<file path="config.mk">
export PLATFORM = ihp-sg13g2
export DESIGN_NAME = uart_receive_buffer
export DESIGN_NICKNAME = d
export VERILOG_FILES = /design/src/rtl/uart_pkg.sv /design/src/rtl/rx_fifo.sv /design/src/rtl/uart_receive_buffer.sv
export SDC_FILE = /design/constraint.sdc
export NUM_CORES = 1
export LEC_CHECK = 0
export BUFFER_PORTS_ARGS = -buffer_cell sg13g2_buf_2
export CORE_AREA = 25 25 159 136
export DETAILED_ROUTE_END_ITERATION = 12
export DIE_AREA = 0 0 184 161
export PLACE_DENSITY = 0.67
export SYNTH_ARGS = -nofsm -noshare
export SYNTH_HDL_FRONTEND = slang
export SYNTH_SLANG_ARGS = --single-unit
export TNS_END_PERCENT = 30
</file>
<file path="constraint.sdc">
create_clock -name CLK -period 2.2 [get_ports CLK]
set_input_delay 0.11 -clock CLK [delete_from_list [all_inputs] [get_ports CLK]]
set_output_delay 0.11 -clock CLK [all_outputs]
set_load 0.05 [all_outputs]
</file>
<file path="src/rtl/uart_pkg.sv">
// Shared definitions for the UART receive path: FSM state encoding and
// frame/oversampling constants.
package uart_pkg;

  typedef enum logic [2:0] {
    IDLE,
    START,
    DATA,
    STOP,
    WAIT_HIGH
  } rx_state_t;

  localparam int OVERSAMPLE = 16;
  localparam int SC_W       = $clog2(OVERSAMPLE);
  localparam logic [SC_W-1:0] MID_SAMPLE  = SC_W'(7);
  localparam logic [SC_W-1:0] LAST_SAMPLE = SC_W'(15);

  localparam int FRAME_BITS = 8;
  localparam int BI_W       = $clog2(FRAME_BITS);

endpackage

</file>
<file path="src/rtl/rx_fifo.sv">
// Receive byte FIFO: DEPTH entries, first-word fall-through head, occupancy count.
module rx_fifo
  import uart_pkg::*;
#(
  parameter int DEPTH = 4,
  parameter int WIDTH = FRAME_BITS
) (
  input  logic                     clk,
  input  logic                     rst,
  input  logic                     push,
  input  logic                     pop,
  input  logic [WIDTH-1:0]         din,
  output logic [WIDTH-1:0]         dout,
  output logic                     full,
  output logic                     empty,
  output logic [$clog2(DEPTH):0]   count
);

  localparam int AW = $clog2(DEPTH);
  localparam int CW = AW + 1;

  logic [WIDTH-1:0] mem [DEPTH];
  logic [AW-1:0]    wr_ptr;
  logic [AW-1:0]    rd_ptr;
  logic             do_push;
  logic             do_pop;

  assign empty   = (count == '0);
  assign full    = (count == CW'(DEPTH));
  assign do_pop  = pop && !empty;
  // A full FIFO still accepts a byte when the same cycle frees a slot.
  assign do_push = push && (!full || do_pop);

  // Empty head reads as zero so the unreset storage never reaches the bus.
  assign dout = empty ? '0 : mem[rd_ptr];

  // NOTE: storage has no reset; validity is tracked by the pointers and count.
  always_ff @(posedge clk) begin
    if (do_push) mem[wr_ptr] <= din;
  end

  always_ff @(posedge clk or posedge rst) begin
    if (rst) begin
      wr_ptr <= '0;
      rd_ptr <= '0;
      count  <= '0;
    end else begin
      if (do_push) wr_ptr <= wr_ptr + AW'(1);
      if (do_pop)  rd_ptr <= rd_ptr + AW'(1);
      case ({do_push, do_pop})
        2'b10:   count <= count + CW'(1);
        2'b01:   count <= count - CW'(1);
        default: ;
      endcase
    end
  end

endmodule

</file>
<file path="src/rtl/uart_receive_buffer.sv">
// 16x-oversampled 8N1 receiver with programmable baud divisor, feeding a
// small byte FIFO and sticky framing/overrun status.
module uart_receive_buffer
  import uart_pkg::*;
#(
  parameter int DEPTH = 4
) (
  input  logic                   CLK,
  input  logic                   RST,
  input  logic                   EN,
  input  logic                   RX,
  input  logic [7:0]             DIVISOR,
  input  logic                   RD,
  input  logic                   CLR_ERR,
  output logic [7:0]             DATA_OUT,
  output logic                   DATA_AVAIL,
  output logic                   FULL,
  output logic                   FRAME_ERR,
  output logic                   OVERRUN,
  output logic                   BUSY,
  output logic [$clog2(DEPTH):0] COUNT
);

  logic                  rx_meta;
  logic                  rx_s;
  logic [7:0]            tick_cnt;
  logic                  tick;
  rx_state_t             state, state_next;
  logic [SC_W-1:0]       sc, sc_next;
  logic [BI_W-1:0]       bi, bi_next;
  logic [FRAME_BITS-1:0] shift, shift_next;
  logic                  push;
  logic                  ferr_set;
  logic                  overrun_set;
  logic                  empty;

  // NOTE: non-blocking so rx_s takes the previous rx_meta: two real flop stages.
  always_ff @(posedge CLK or posedge RST) begin
    if (RST) begin
      rx_meta <= 1'b1;
      rx_s    <= 1'b1;
    end else begin
      rx_meta <= RX;
      rx_s    <= rx_meta;
    end
  end

  assign tick = EN && (tick_cnt == DIVISOR);

  always_ff @(posedge CLK or posedge RST) begin
    if (RST)               tick_cnt <= '0;
    else if (!EN || tick)  tick_cnt <= '0;
    else                   tick_cnt <= tick_cnt + 8'd1;
  end

  always_ff @(posedge CLK or posedge RST) begin
    if (RST) begin
      state <= IDLE;
      sc    <= '0;
      bi    <= '0;
      shift <= '0;
    end else begin
      state <= state_next;
      sc    <= sc_next;
      bi    <= bi_next;
      shift <= shift_next;
    end
  end

  always_comb begin
    // NOTE: every target gets a default first so no path can infer a latch.
    state_next = state;
    sc_next    = sc;
    bi_next    = bi;
    shift_next = shift;
    if (!EN) begin
      state_next = IDLE;
      sc_next    = '0;
      bi_next    = '0;
    end else if (tick) begin
      case (state)
        IDLE: if (!rx_s) begin
          state_next = START;
          sc_next    = '0;
        end
        START: begin
          if (sc == MID_SAMPLE) begin
            if (rx_s) begin
              state_next = IDLE;
            end else begin
              state_next = DATA;
              sc_next    = '0;
              bi_next    = '0;
            end
          end else begin
            sc_next = sc + SC_W'(1);
          end
        end
        DATA: begin
          sc_next = sc + SC_W'(1);
          if (sc == LAST_SAMPLE) begin
            shift_next[bi] = rx_s;
            if (bi == BI_W'(FRAME_BITS - 1)) state_next = STOP;
            else                             bi_next    = bi + BI_W'(1);
          end
        end
        STOP: begin
          sc_next = sc + SC_W'(1);
          if (sc == LAST_SAMPLE) state_next = rx_s ? IDLE : WAIT_HIGH;
        end
        WAIT_HIGH: if (rx_s) state_next = IDLE;
        default: state_next = IDLE;
      endcase
    end
  end

  always_comb begin
    BUSY     = (state != IDLE);
    push     = EN && tick && (state == STOP) && (sc == LAST_SAMPLE) && rx_s;
    ferr_set = EN && tick && (state == STOP) && (sc == LAST_SAMPLE) && !rx_s;
  end

  // A full FIFO is never empty, so RD here always frees the slot for the push.
  assign overrun_set = push && FULL && !RD;

  always_ff @(posedge CLK or posedge RST) begin
    if (RST) begin
      FRAME_ERR <= 1'b0;
      OVERRUN   <= 1'b0;
    end else begin
      if (ferr_set)     FRAME_ERR <= 1'b1;
      else if (CLR_ERR) FRAME_ERR <= 1'b0;
      if (overrun_set)  OVERRUN   <= 1'b1;
      else if (CLR_ERR) OVERRUN   <= 1'b0;
    end
  end

  rx_fifo #(
    .DEPTH (DEPTH),
    .WIDTH (FRAME_BITS)
  ) u_fifo (
    .clk   (CLK),
    .rst   (RST),
    .push  (push),
    .pop   (RD),
    .din   (shift),
    .dout  (DATA_OUT),
    .full  (FULL),
    .empty (empty),
    .count (COUNT)
  );

  assign DATA_AVAIL = !empty;

endmodule

</file>
# Word-level counts from Yosys, hierarchy flattened

Memory sizes are Yosys's and may differ from the RTL's.
Cells that the tools add are included.

Memories: 1
Bits of input ports: 14
Logic and storage cells: 107
Register bits after elaboration: 37
RAM bits: 32

Memories:

| memory     | words | bits a word | rd ports | clocked after Yosys merged registers in | wr ports | RTL line      | RTL |
|---|---|---|---|---|---|---|---|
| u_fifo.mem | 4     | 8           | 1        | 0                                       | 1        | rx_fifo.sv:22 | `logic [WIDTH-1:0] mem [DEPTH];` |

Multiplexer cells: 34
Reduce and logical (&&, ||, !) cells: 29
Eq/ne operators: 22
Order comparisons: 2
$add $sub $neg: 7

Operators by type and width:

| cell                                           | count |
|---|---|
| two-way mux 3 bit                              | 15 |
| inequality test 3 bit (second input constant)  | 8 |
| two-way mux 4 bit                              | 4 |
| two-way mux 8 bit                              | 2 |
| case mux 3 bit (5 select lines)                | 1 |
| case mux 3 bit (2 select lines)                | 2 |
| case mux 4 bit (3 select lines)                | 1 |
| logical AND 1 bit                              | 11 |
| == test 3 bit (second input constant)          | 3 |
| adder 8 x 1 -> 8 bit (second input constant)   | 1 |
| bitwise mux 8 bit                              | 1 |
| == test 8 bit                                  | 1 |
| AND reduction 7 bit                            | 1 |
| adder 3 x 1 -> 3 bit (second input constant)   | 2 |
| == test 3 x 2 -> 1 bit (second input constant) | 2 |
| zero test 3 bit                                | 2 |
| two-way mux 1 bit                              | 6 |
| AND reduction 6 bit                            | 1 |
| nonzero test 2 bit                             | 3 |
| zero test 1 bit                                | 5 |
| adder 2 x 1 -> 2 bit (second input constant)   | 2 |
| adder 4 x 1 -> 4 bit (second input constant)   | 1 |
| == test 4 x 3 -> 1 bit (second input constant) | 1 |
| == test 4 bit (second input constant)          | 1 |
| other kinds (16)                               | 17 |

# Longest topological paths before layout

Gate-level depths: netlist of run 1.

Word-level depth: 9
Mapped depth: 8
Gate-level depth less buffers: 6

# Modules after synthesis

A second synthesis of run 1 with hierarchy kept.

Cells, all modules: 321
Area total of the unflattened synthesis: 6,515.5 um2

By module, submodules not included:

| module              | sequential area each (um2) | cells each | area each (um2) | times used |
|---|---|---|---|---|
| rx_fifo             | 1,910.6                    | 136        | 3,423.8         | 1 |
| uart_receive_buffer | 1,469.7                    | 185        | 3,091.7         | 1 |

# Least setup slack after synthesis of run 1

No wires, ideal clock.

Path type: register -> register
Start: register u_fifo.count[0]
End: memory u_fifo.mem[3][0] (netlist bit)
Stages on the path, launching flop included: 7
Period minus slack after synthesis: 1.816 ns
Buffers on the path: 2
Setup slack: 0.384 ns
Arrival: 1.694 ns
Library setup time: 0.122 ns
Path through: dfrbpq_1 buf_1 nor3_1 nand2_1 nand4_1 buf_1 mux2_1

Elaborated cells between the ends (all ways): 9
Those cells by class: 1 x eq/ne; 2 x mux; 6 x reduce/logical

RTL lines:

| item                                    | RTL line                  | RTL |
|---|---|---|
| start: declaration                      | rx_fifo.sv:16             | `output logic [$clog2(DEPTH):0] count` |
| start signal: assignment                | rx_fifo.sv:51             | `2'b10: count <= count + CW'(1);` |
| start signal: assignment                | rx_fifo.sv:52             | `2'b01: count <= count - CW'(1);` |
| == test 3 bit                           | rx_fifo.sv:29             | `assign full = (count == CW'(DEPTH));` |
| named net FULL                          | uart_receive_buffer.sv:17 | `output logic FULL,` |
| zero test 1 bit                         | rx_fifo.sv:32             | `assign do_push = push && (!full \|\| do_pop);` |
| logical OR 1 bit                        | rx_fifo.sv:32             |  |
| logical AND 1 bit                       | rx_fifo.sv:32             |  |
| two-way mux 1 bit                       | rx_fifo.sv:39             | `if (do_push) mem[wr_ptr] <= din;` |
| two-way mux 1 bit (implied by the code) | rx_fifo.sv:39             |  |
| end: declaration                        | rx_fifo.sv:22             |  |

The timed path passes the listed nets, and every way through them passes these cells.

# Worst setup path after layout of run 1

Start: register sc[3]
End: memory u_fifo.mem[0][5] (netlist bit)

Word-level cells in the longest chain between the ends: 6

Ends and longest elaborated chain:

| item                                    | RTL line                   | RTL |
|---|---|---|
| start: declaration                      | uart_receive_buffer.sv:29  | `logic [SC_W-1:0] sc, sc_next;` |
| start signal: assignment                | uart_receive_buffer.sv:64  | `sc <= sc_next;` |
| == test 4 bit                           | uart_receive_buffer.sv:119 | `push = EN && tick && (state == STOP) && (sc == LAST_SAMPLE) && rx_s;` |
| logical AND 1 bit (2 in a row)          | uart_receive_buffer.sv:119 |  |
| logical AND 1 bit                       | rx_fifo.sv:32              |  |
| two-way mux 1 bit                       | rx_fifo.sv:39              |  |
| two-way mux 1 bit (implied by the code) | rx_fifo.sv:39              |  |

Every way passes these cells.

==> metrics.txt, run 1 <==
crit start category flip-flop; row cnt 28; worst skew pair latency 340 ps; slowest stage cell, crit path nor3_2; Post-DP Area 6840 µm²; Final Setup Violations 0; ANT nets after route 0; Cell Area, Synth 6330 µm²; endpoints failing hold 0; # resized after CTS 0; Cell variety after synth 33; crit path from sc[3]$_DFFE_PP0P_; TritonCTS Buffers 17; Layout fillers 784; Ports 30; setup tns final 0 ps; post-route DRC violation count 0; clock root buffer buf_4; CTS tree done; max_cap viols 0; total number of vias 2454; Reg power frac 57.8%; crit path cell chain and4_1 -> nand4_1 -> nor4_2 -> nand2_2 -> nor3_2 -> mux2_1; Worst Max-Slew Pin Slew 445 ps; die span in y 161 µm; min Tclk post-route 1850 ps; Via density 5.96; VDD IR max 2.93 mV; worst path arrival time 2070 ps; final worst setup slack 353 ps; Internal Power 2.51 mW; Sw Ratio 17.2%; die width 184 µm; H-Tree Depth 4; syn_area_per_cell 20.1 µm²; Core ar. 14100 µm²; half-perimeter wire length after placement 7.45 mm; deepest clock path buffer count 2; flops & latches, synth 69; Net Sw Power 0.521 mW; initial antenna violation count 0; Die ar. 29600 µm²; outcome finished with violations; largest net degree at the start of global routing 17; drt total wl 10.1 mm; vias in the first global route 2657; fmax 541 MHz; commonest cells after routing, fill and taps aside dfrbpq_1, mux2_1, tiehi; # nets final 417; TritonCTS Sinks 69; Worst-path clk slew 30 ps; leak pwr 462 nW; sequential-to-total area share from yosys stat 53.4%; Reg2Reg Setup Slack 350 ps; Top delay family on crit path simple AND/OR/NAND/NOR gates; grt ovf 0; area grow syn2layout 15.9%; Critical R2R Launch sc[3]$_DFFE_PP0P_; clock share of power 30.3%; RD Place Congestion 0.487; Synth Instances 315; max-fanout violation count 1; Pre-Repair DR Iteration Count 7; unrepaired setup endpoints after global routing no; all-layer global routing usage 4.91%; CP required 2420 ps; HP Class input pin to asynchronous set/reset pin; power share of the combinational group 11.9%; commonest non-fill, non-tap cell in the layout dfrbpq_1; CP max stage delay 380 ps; crit share post-route 84.0%; Tapcells 0; fin. max-slew vios 0; crit-path max FO 8; Main synth FF type dfrbpq_1; post-DR wirelength/cell 24.6 µm; first-pass GRT wire length 16.5 mm; diode count 0; Max Clock Skew 4.26 ps; WP buf/inv 0; Rel. slew slack 82.3%; final instance area 7340 µm²; failing checks max-fanout violations; layout cell share with drive strength beyond 1 12.6%; Pwr per Cell Area 413 nW/µm²; Starting Density 44.8%; Setup Crit Path Kind flip-flop to flip-flop; # port buffers 29; Ys Warns 1; crit path capture type flip-flop; Initial DRC Count 141; pre-CTS WS 360 ps
[power by group through the flow]
stage / Clock (mW) / Combinational, mW / Sequential [mW]
finish: 0.920 / 0.361 / 1.75
global route: 0.992 / 0.386 / 1.75
CTS: 0.933 / 0.365 / 1.75
detailed placement: 0 / 0.361 / 1.77
global placement: 0 / 0.357 / 1.77
floorplan: 0 / 0.312 / 1.76
[area by class of cell]
cell class	instances	area, µm²	share of cell area, %
tie	32	232	3.17
inverter	14	76.2	1.04
clock buffer	17	392	5.34
timing repair buffer	53	464	6.33
sequential	69	3380	46.1
multi-input combinational	216	2730	37.2
clock inverter	11	59.9	0.816
[kinds of logic (layout without fill, tap and decap cells)]
kind of cell    after synthesis  in the layout  synth area share [%]
simple gates                112            112                  16.7
mux                          48             48                  16.3
compound gates               34             34                  5.13
other cells                   1             32                 0.115
buf+inv                      29             95                  3.35
flops                        69             69                  53.4
xor+xnor                     22             22                  5.04
[flip-flops by register name, summed over array words and instances (netlist names), 2 cells and up]
| signal | flops |
|---|---|
| u_fifo.count | 3 |
| u_fifo.wr_ptr | 2 |
| sc | 4 |
| u_fifo.mem | 32 |
| state | 3 |
| u_fifo.rd_ptr | 2 |
| tick_cnt | 8 |
| shift | 8 |
| bi | 3 |
[worst paths after layout]
path                                              end  depth (start not counted)
max                        u_fifo.mem[0][5]$_DFFE_PP_                          6
min                             tick_cnt[6]$_DFF_PP0_                          2
max reg2reg                u_fifo.mem[0][5]$_DFFE_PP_                          6
min reg2reg                            rx_s$_DFF_PP1_                          0
max in group asynchronous           sc[2]$_DFFE_PP0P_                          4
min in group CLK                 state[0]$_DFFE_PP0P_                          4
[per-layer routing]
metal / share of wire [%] / routed length [µm] / GRT usage [%]
Metal2: 51 / 5140 / 11.3
Metal5: 0 / 0 / 0
Metal4: 0.63 / 64 / 0
Metal3: 49 / 4910 / 8.58
[metrics by stage]
stage | total power, mW | cells | util [%] | hold WS [ps]
after floorplan | 2.07 | 346 | - | 161
after global placement | 2.13 | 381 | 48.4 | 184
final | 3.03 | 412 | 52.0 | 76.3
after CTS | 3.05 | 412 | 52.0 | 60.1
after global routing | 3.13 | 412 | 52.0 | 53.5
after detailed placement | 2.13 | 381 | 48.4 | 188
[synth_stat cells, types with 3 or more instances]
cell	n	area share (%)
dfrbpq_1	69	53
mux2_1	40	11
nor2_1	22	2.5
nand3_1	19	2.7
o21ai_1	16	2.3
xnor2_1	16	3.7
inv_1	14	1.2
nand2_1	14	1.6
a21oi_1	13	1.9
and2_1	12	1.7
buf_1	9	1.0
mux4_1	8	4.8
nand4_1	8	1.4
nor2b_1	8	1.1
nor3_1	6	0.86
xor2_1	6	1.4
buf_2	3	0.43
buf_4	3	0.69
nand2b_1	3	0.43
nor3_2	3	0.77
nor4_1	3	0.52
or3_1	3	0.60
[repair_timing]
item | in CTS | in global routing
hold buffers | 3 | 0
endpoints found under the hold margin | 4 | 0
setup buffers | 0 | 0
(Power assumes the default switching activity.)
==> run 2, diff against run 1 <==
--- a/config.mk
+++ b/config.mk
@@ -5,11 +5,12 @@
 export SDC_FILE = /design/constraint.sdc
 export NUM_CORES = 1
 export LEC_CHECK = 0
+export ABC_AREA = 1
 export BUFFER_PORTS_ARGS = -buffer_cell sg13g2_buf_2
-export CORE_AREA = 25 25 159 136
+export CORE_AREA = 25 25 158 135
 export DETAILED_ROUTE_END_ITERATION = 12
-export DIE_AREA = 0 0 184 161
-export PLACE_DENSITY = 0.67
+export DIE_AREA = 0 0 183 160
+export PLACE_DENSITY = 0.7
 export SYNTH_ARGS = -nofsm -noshare
 export SYNTH_HDL_FRONTEND = slang
 export SYNTH_SLANG_ARGS = --single-unit
==> constraint.sdc (replaced) <==
create_clock -name CLK -period 1.6 [get_ports CLK]
set_input_delay 0.08 -clock CLK [delete_from_list [all_inputs] [get_ports CLK]]
set_output_delay 0.08 -clock CLK [all_outputs]
set_load 0.05 [all_outputs]
==> metrics.txt, run 2 <==
deepest clock path buffer count 2; Net Sw Power 1.41 mW; HP Class input pin to flip-flop; pre-CTS WS 86.0 ps; clock root buffer buf_4; WP buf/inv 1; CP max stage delay 220 ps; sequential-to-total area share from yosys stat 53.9%; Initial DRC Count 140; end of the worst hold path u_fifo.rd_ptr[0]$_DFFE_PP0P_; Reg power frac 50.5%; Area contributors post-synth dfrbpq_1, nand2_1, o21ai_1, inv_1, nor2_1; Final Setup Violations 0; initial antenna violation count 0; Sw Ratio 28.2%; slowest stage cell, crit path dfrbpq_1; crit-path max FO 6; all-layer global routing usage 5.11%; Worst Min Path Start RD; flops & latches, synth 69; Setup Crit Path Kind flip-flop to flip-flop; # nets final 531; worst skew pair latency 330 ps; Die ar. 29300 µm²; # port buffers 29; Metal4 wire length 218 µm; crit path cell chain nand2_2 -> nor2_2 -> nand2_2 -> nor2_2 -> nand3_1 -> nor2_2 -> nand2_2 -> nor2_2 -> nand2_2 -> buf_2 -> o21ai_1; power share of the combinational group 24.4%; drt total wl 10.6 mm; cell with the most instances after synthesis nand2_1; outcome finished with violations; biggest regs u_fifo.mem x32, shift x8, tick_cnt x8; reg2reg end u_fifo.mem[3][7]$_DFFE_PP_; Synth Instances 413; WHS 10.9 ps; post-DR wirelength/cell 20.1 µm; RD Place Congestion 0.476; Main synth FF type dfrbpq_1; ANT nets after route 0; Metal3 wire length 4.39 mm; footprint of the multi-input gates 2520 µm²; total number of vias 2911; row cnt 28; die width 183 µm; post-synth top area share 53.9%; half-perimeter wire length after placement 8.10 mm; VDD IR max 7.74 mV; grt ovf 0; Total Power 5.01 mW; Cell variety after synth 24; CP required 1800 ps; setup tns final 0 ps; Ys Warns 1; Internal Power 3.59 mW; Via density 5.53; TritonCTS Sinks 69; crit share post-route 92.1%; diode count 0; fmax 679 MHz; CTS tree done; Layout fillers 825; wire length on Metal2 5.96 mm; min Tclk post-route 1470 ps; Largest register FFs 32; commonest non-fill, non-tap cell in the layout nand2_1; failing checks max-fanout violations; clock share of power 25.1%; Tapcells 0; largest net degree at the start of global routing 17; Sequential Area 3380 µm²; die span in y 160 µm; first-pass GRT wire length 17.5 mm; Post-synth top cells nand2_1, dfrbpq_1, o21ai_1; endpoints failing hold 0; leak pwr 441 nW; Max Clock Skew 5.94 ps; Ports 30; Core ar. 14000 µm²; layout cell share with drive strength beyond 1 12.9%; final worst setup slack 127 ps; crit path capture type flip-flop; crit start category flip-flop; fin. max-slew vios 0; TritonCTS Buffers 17; syn_area_per_cell 15.2 µm²; worst r2r path cells 11; post-route DRC violation count 0; commonest cells after routing, fill and taps aside nand2_1, dfrbpq_1, inv_1, o21ai_1; worst path arrival time 1670 ps; max_cap viols 0; Pwr per Cell Area 674 nW/µm²; Reg2Reg Setup Slack 130 ps; max-fanout violation count 1; area leader, netlist dfrbpq_1; Cell Area, Synth 6270 µm²; H-Tree Depth 4; vias in the first global route 2960; Top delay family on crit path simple AND/OR/NAND/NOR gates; Pre-Repair DR Iteration Count 4; Starting Density 44.7%; Worst Max-Slew Pin Slew 308 ps; WHS Path Cells 4; Worst-path clk slew 30 ps; Rel. slew slack 87.7%; register bank with the most flops u_fifo.mem; area grow syn2layout 18.4%; Critical R2R Launch sc[1]$_DFFE_PP0P_
run 2: cell type report:
class	count	share of cell area, %
tie	32	3.13
multi-input combinational	284	34.0
inverter	49	3.67
sequential	69	45.6
timing repair buffer	64	7.60
clock buffer	17	5.28
clock inverter	11	0.806
run 2: cell families (layout without fill, tap and decap cells):
| logic type | count (synthesis) | in the layout | synth area share [%] |
|---|---|---|---|
| other | 1 | 32 | 0.116 |
| flip-flops | 69 | 69 | 53.9 |
| AO/OA/AOI/OAI | 84 | 84 | 12.4 |
| buffers and inverters | 59 | 141 | 5.99 |
| AND/OR/NAND/NOR | 184 | 184 | 23.9 |
| XOR/XNOR | 16 | 16 | 3.70 |
run 2: layer usage:
layer   up-vias  GRT usage, %  share of wire (%)
Metal1     1575             -                  -
Metal2     1278          13.1                 56
Metal3       55          7.86                 41
Metal4        3        0.0907                2.1
Metal5        -             0               0.25
run 2: worst max-delay path by stage:
stage | depth (start not counted) | endpoint | start
4_1_cts | 11 | u_fifo.mem[3][4]$_DFFE_PP_ | sc[0]$_DFFE_PP0P_
3_5_place_dp | 11 | u_fifo.mem[3][4]$_DFFE_PP_ | sc[0]$_DFFE_PP0P_
5_1_grt | 11 | u_fifo.mem[3][4]$_DFFE_PP_ | sc[1]$_DFFE_PP0P_
6_report | 11 | u_fifo.mem[3][7]$_DFFE_PP_ | sc[1]$_DFFE_PP0P_
2_1_floorplan | 8 | u_fifo.count[0]$_DFFE_PP0P_ | u_fifo.count[0]$_DFFE_PP0P_
3_3_place_gp | 11 | u_fifo.mem[3][4]$_DFFE_PP_ | sc[0]$_DFFE_PP0P_
run 2: repair_timing:
item / CTS / global route
setup buffers: 0 / 6
endpoints found under the hold margin: 6 / 0
gates resized for setup: 0 / 7
endpoints found under the setup margin: 0 / 32
hold buffers: 3 / 0
run 2: worst reg2reg max path, delay by kind of cell, from the launching register on:
family / cells / stage delay (ps)
flops: 1 / 220
compound gates: 1 / 90
simple gates: 9 / 910
buf+inv: 1 / 120
run 2: power groups by stage:
stage | logic [mW] | clock network, mW | registers, mW
after floorplan | 0.817 | 0 | 2.59
after global placement | 1.21 | 0 | 2.54
after detailed placement | 1.22 | 0 | 2.55
after CTS | 1.23 | 1.28 | 2.53
after global routing | 1.35 | 1.36 | 2.54
final | 1.22 | 1.26 | 2.53
run 2: per-stage QoR:
| stage | utilization (%) | cells | area (µm²) |
|---|---|---|---|
| finish | 53.0 | 526 | 7420 |
| global route | 53.0 | 526 | 7420 |
| CTS | 52.5 | 520 | 7360 |
| detailed placement | 48.9 | 489 | 6860 |
| global placement | 48.9 | 489 | 6860 |
| floorplan | - | 444 | 6500 |
==> run 3, diff against run 2 <==
--- a/config.mk
+++ b/config.mk
@@ -7,9 +7,9 @@
 export LEC_CHECK = 0
 export ABC_AREA = 1
 export BUFFER_PORTS_ARGS = -buffer_cell sg13g2_buf_2
-export CORE_AREA = 25 25 158 135
+export CORE_AREA = 18 18 151 128
 export DETAILED_ROUTE_END_ITERATION = 12
-export DIE_AREA = 0 0 183 160
+export DIE_AREA = 0 0 169 146
 export PLACE_DENSITY = 0.7
 export SYNTH_ARGS = -nofsm -noshare
 export SYNTH_HDL_FRONTEND = slang
==> metrics.txt, run 3 (synthesis results as in run 2) <==
Critical R2R Launch sc[0]$_DFFE_PP0P_; clock root buffer buf_4; crit start category flip-flop; Max Clock Skew 3.69 ps; commonest non-fill, non-tap cell in the layout nand2_1; RD Place Congestion 0.436; diode count 0; Die ar. 24700 µm²; layout cell share with drive strength beyond 1 12.5%; Worst-path clk slew 30 ps; Pwr per Cell Area 676 nW/µm²; leak pwr 452 nW; Tapcells 0; endpoints failing hold 0; min Tclk post-route 1420 ps; H-Tree Depth 4; fin. max-slew vios 0; Largest register FFs 32; post-route DRC violation count 0; all-layer global routing usage 5.91%; deepest clock path buffer count 2; die width 169 µm; largest net degree at the start of global routing 17; Top delay family on crit path simple AND/OR/NAND/NOR gates; first-pass GRT wire length 16.9 mm; max_cap viols 0; commonest cells after routing, fill and taps aside nand2_1, dfrbpq_1, inv_1, o21ai_1; Metal3 wire length 4.27 mm; unrepaired setup endpoints after global routing yes; wire length on Metal2 5.78 mm; worst path arrival time 1620 ps; ANT nets after route 0; grt ovf 0; Total Power 5.00 mW; register bank with the most flops u_fifo.mem; post-DR wirelength/cell 19.6 µm; Via density 5.43; failing checks max-fanout violations; outcome finished with violations; Final Setup Violations 0; worst skew pair latency 330 ps; Starting Density 44.7%; CTS tree done; Core ar. 14000 µm²; vias in the first global route 2950; crit path cell chain nand2_2 -> nor2_2 -> nand2_2 -> nor2_2 -> nand3_1 -> nor2_2 -> nand2_2 -> nor2_2 -> nand2_2 -> buf_2 -> o21ai_1; slowest stage cell, crit path dfrbpq_1; drt total wl 10.2 mm; crit path capture type flip-flop; total number of vias 2837; Worst Max-Slew Pin Slew 262 ps; biggest regs u_fifo.mem x32, shift x8, tick_cnt x8; Rel. slew slack 89.5%; final instance area 7390 µm²; crit-path max FO 8; VDD IR max 11.1 mV; WP buf/inv 1; # nets final 527; row cnt 28; # port buffers 29; setup tns final 0 ps; Pre-Repair DR Iteration Count 4; Ports 30; initial antenna violation count 0; die span in y 146 µm; TritonCTS Buffers 17; CP max stage delay 220 ps; TritonCTS Sinks 69; crit share post-route 88.9%; area grow syn2layout 17.8%; half-perimeter wire length after placement 7.80 mm; Setup Crit Path Kind flip-flop to flip-flop; fmax 703 MHz; Initial DRC Count 148; Post-DP Area 6840 µm²; crit path from sc[0]$_DFFE_PP0P_; HP Class input pin to asynchronous set/reset pin; Metal4 wire length 164 µm; max-fanout violation count 1; CP required 1800 ps
## run 3: cell count changes in the layout (fill, tap and decap cells not counted), sizes merged
cell	delta
dlygate4sd3	+1
buf	-5
## run 3: per-layer routing
layer   part of all wire, %  vias up  global-route usage (%)
Metal5                 0.12        -                       0
Metal4                  1.6        2                       0
Metal3                   42       50                    9.32
Metal2                   56     1220                    15.0
Metal1                    -     1565                       -
## run 3: power by group
group	switching (mW)	internal [mW]
Sequential	0.0793	2.45
Clock	0.484	0.773
Combinational	0.843	0.367
Total	1.41	3.59
## run 3: per-stage QoR
stage               worst slack (ps)  std cells  utilization, %  hold WS (ps)
floorplan                       69.3        444               -           131
global placement                 179        487            48.8           186
detailed placement              77.7        487            48.8           186
CTS                             71.2        519            52.4          80.4
global route                   -1.34        522            52.7          89.6
finish                           177        522            52.7          92.6
## run 3: path summary, 6_finish.rpt
| check | to | slack [ps] | cells past startpoint |
|---|---|---|---|
| min | u_fifo.wr_ptr[1]$_DFFE_PP0P_ | 90 | 2 |
| max | u_fifo.mem[3][2]$_DFFE_PP_ | 180 | 11 |
| max in group asynchronous | u_fifo.wr_ptr[0]$_DFFE_PP0P_ | 1210 | 3 |
| min in group CLK | FRAME_ERR$_DFFE_PP0P_ | 110 | 6 |
| min reg2reg | rx_s$_DFF_PP1_ | 190 | 0 |
| max reg2reg | u_fifo.mem[3][2]$_DFFE_PP_ | 180 | 11 |
## run 3: timing repair
action	CTS	global route
endpoints found under the hold margin	8	0
setup buffers	0	3
resized for setup	0	5
hold buffers	4	0
endpoints found under the setup margin	0	19
## run 3: cell type report
class / count / area [µm²]
Clock inverter: 11 / 59.9
Timing Repair Buffer: 60 / 537
Multi-Input combinational cell: 284 / 2510
Clock buffer: 17 / 392
Tie cell: 32 / 232
Inverter: 49 / 272
Fill cell: 796 / 6630
Sequential cell: 69 / 3380
## run 3: worst register-to-register path, delay by kind of cell (launching register included)
family	cells	stage delay, ps
compound gates	1	90
buf+inv	1	120
flops	1	220
simple gates	9	840
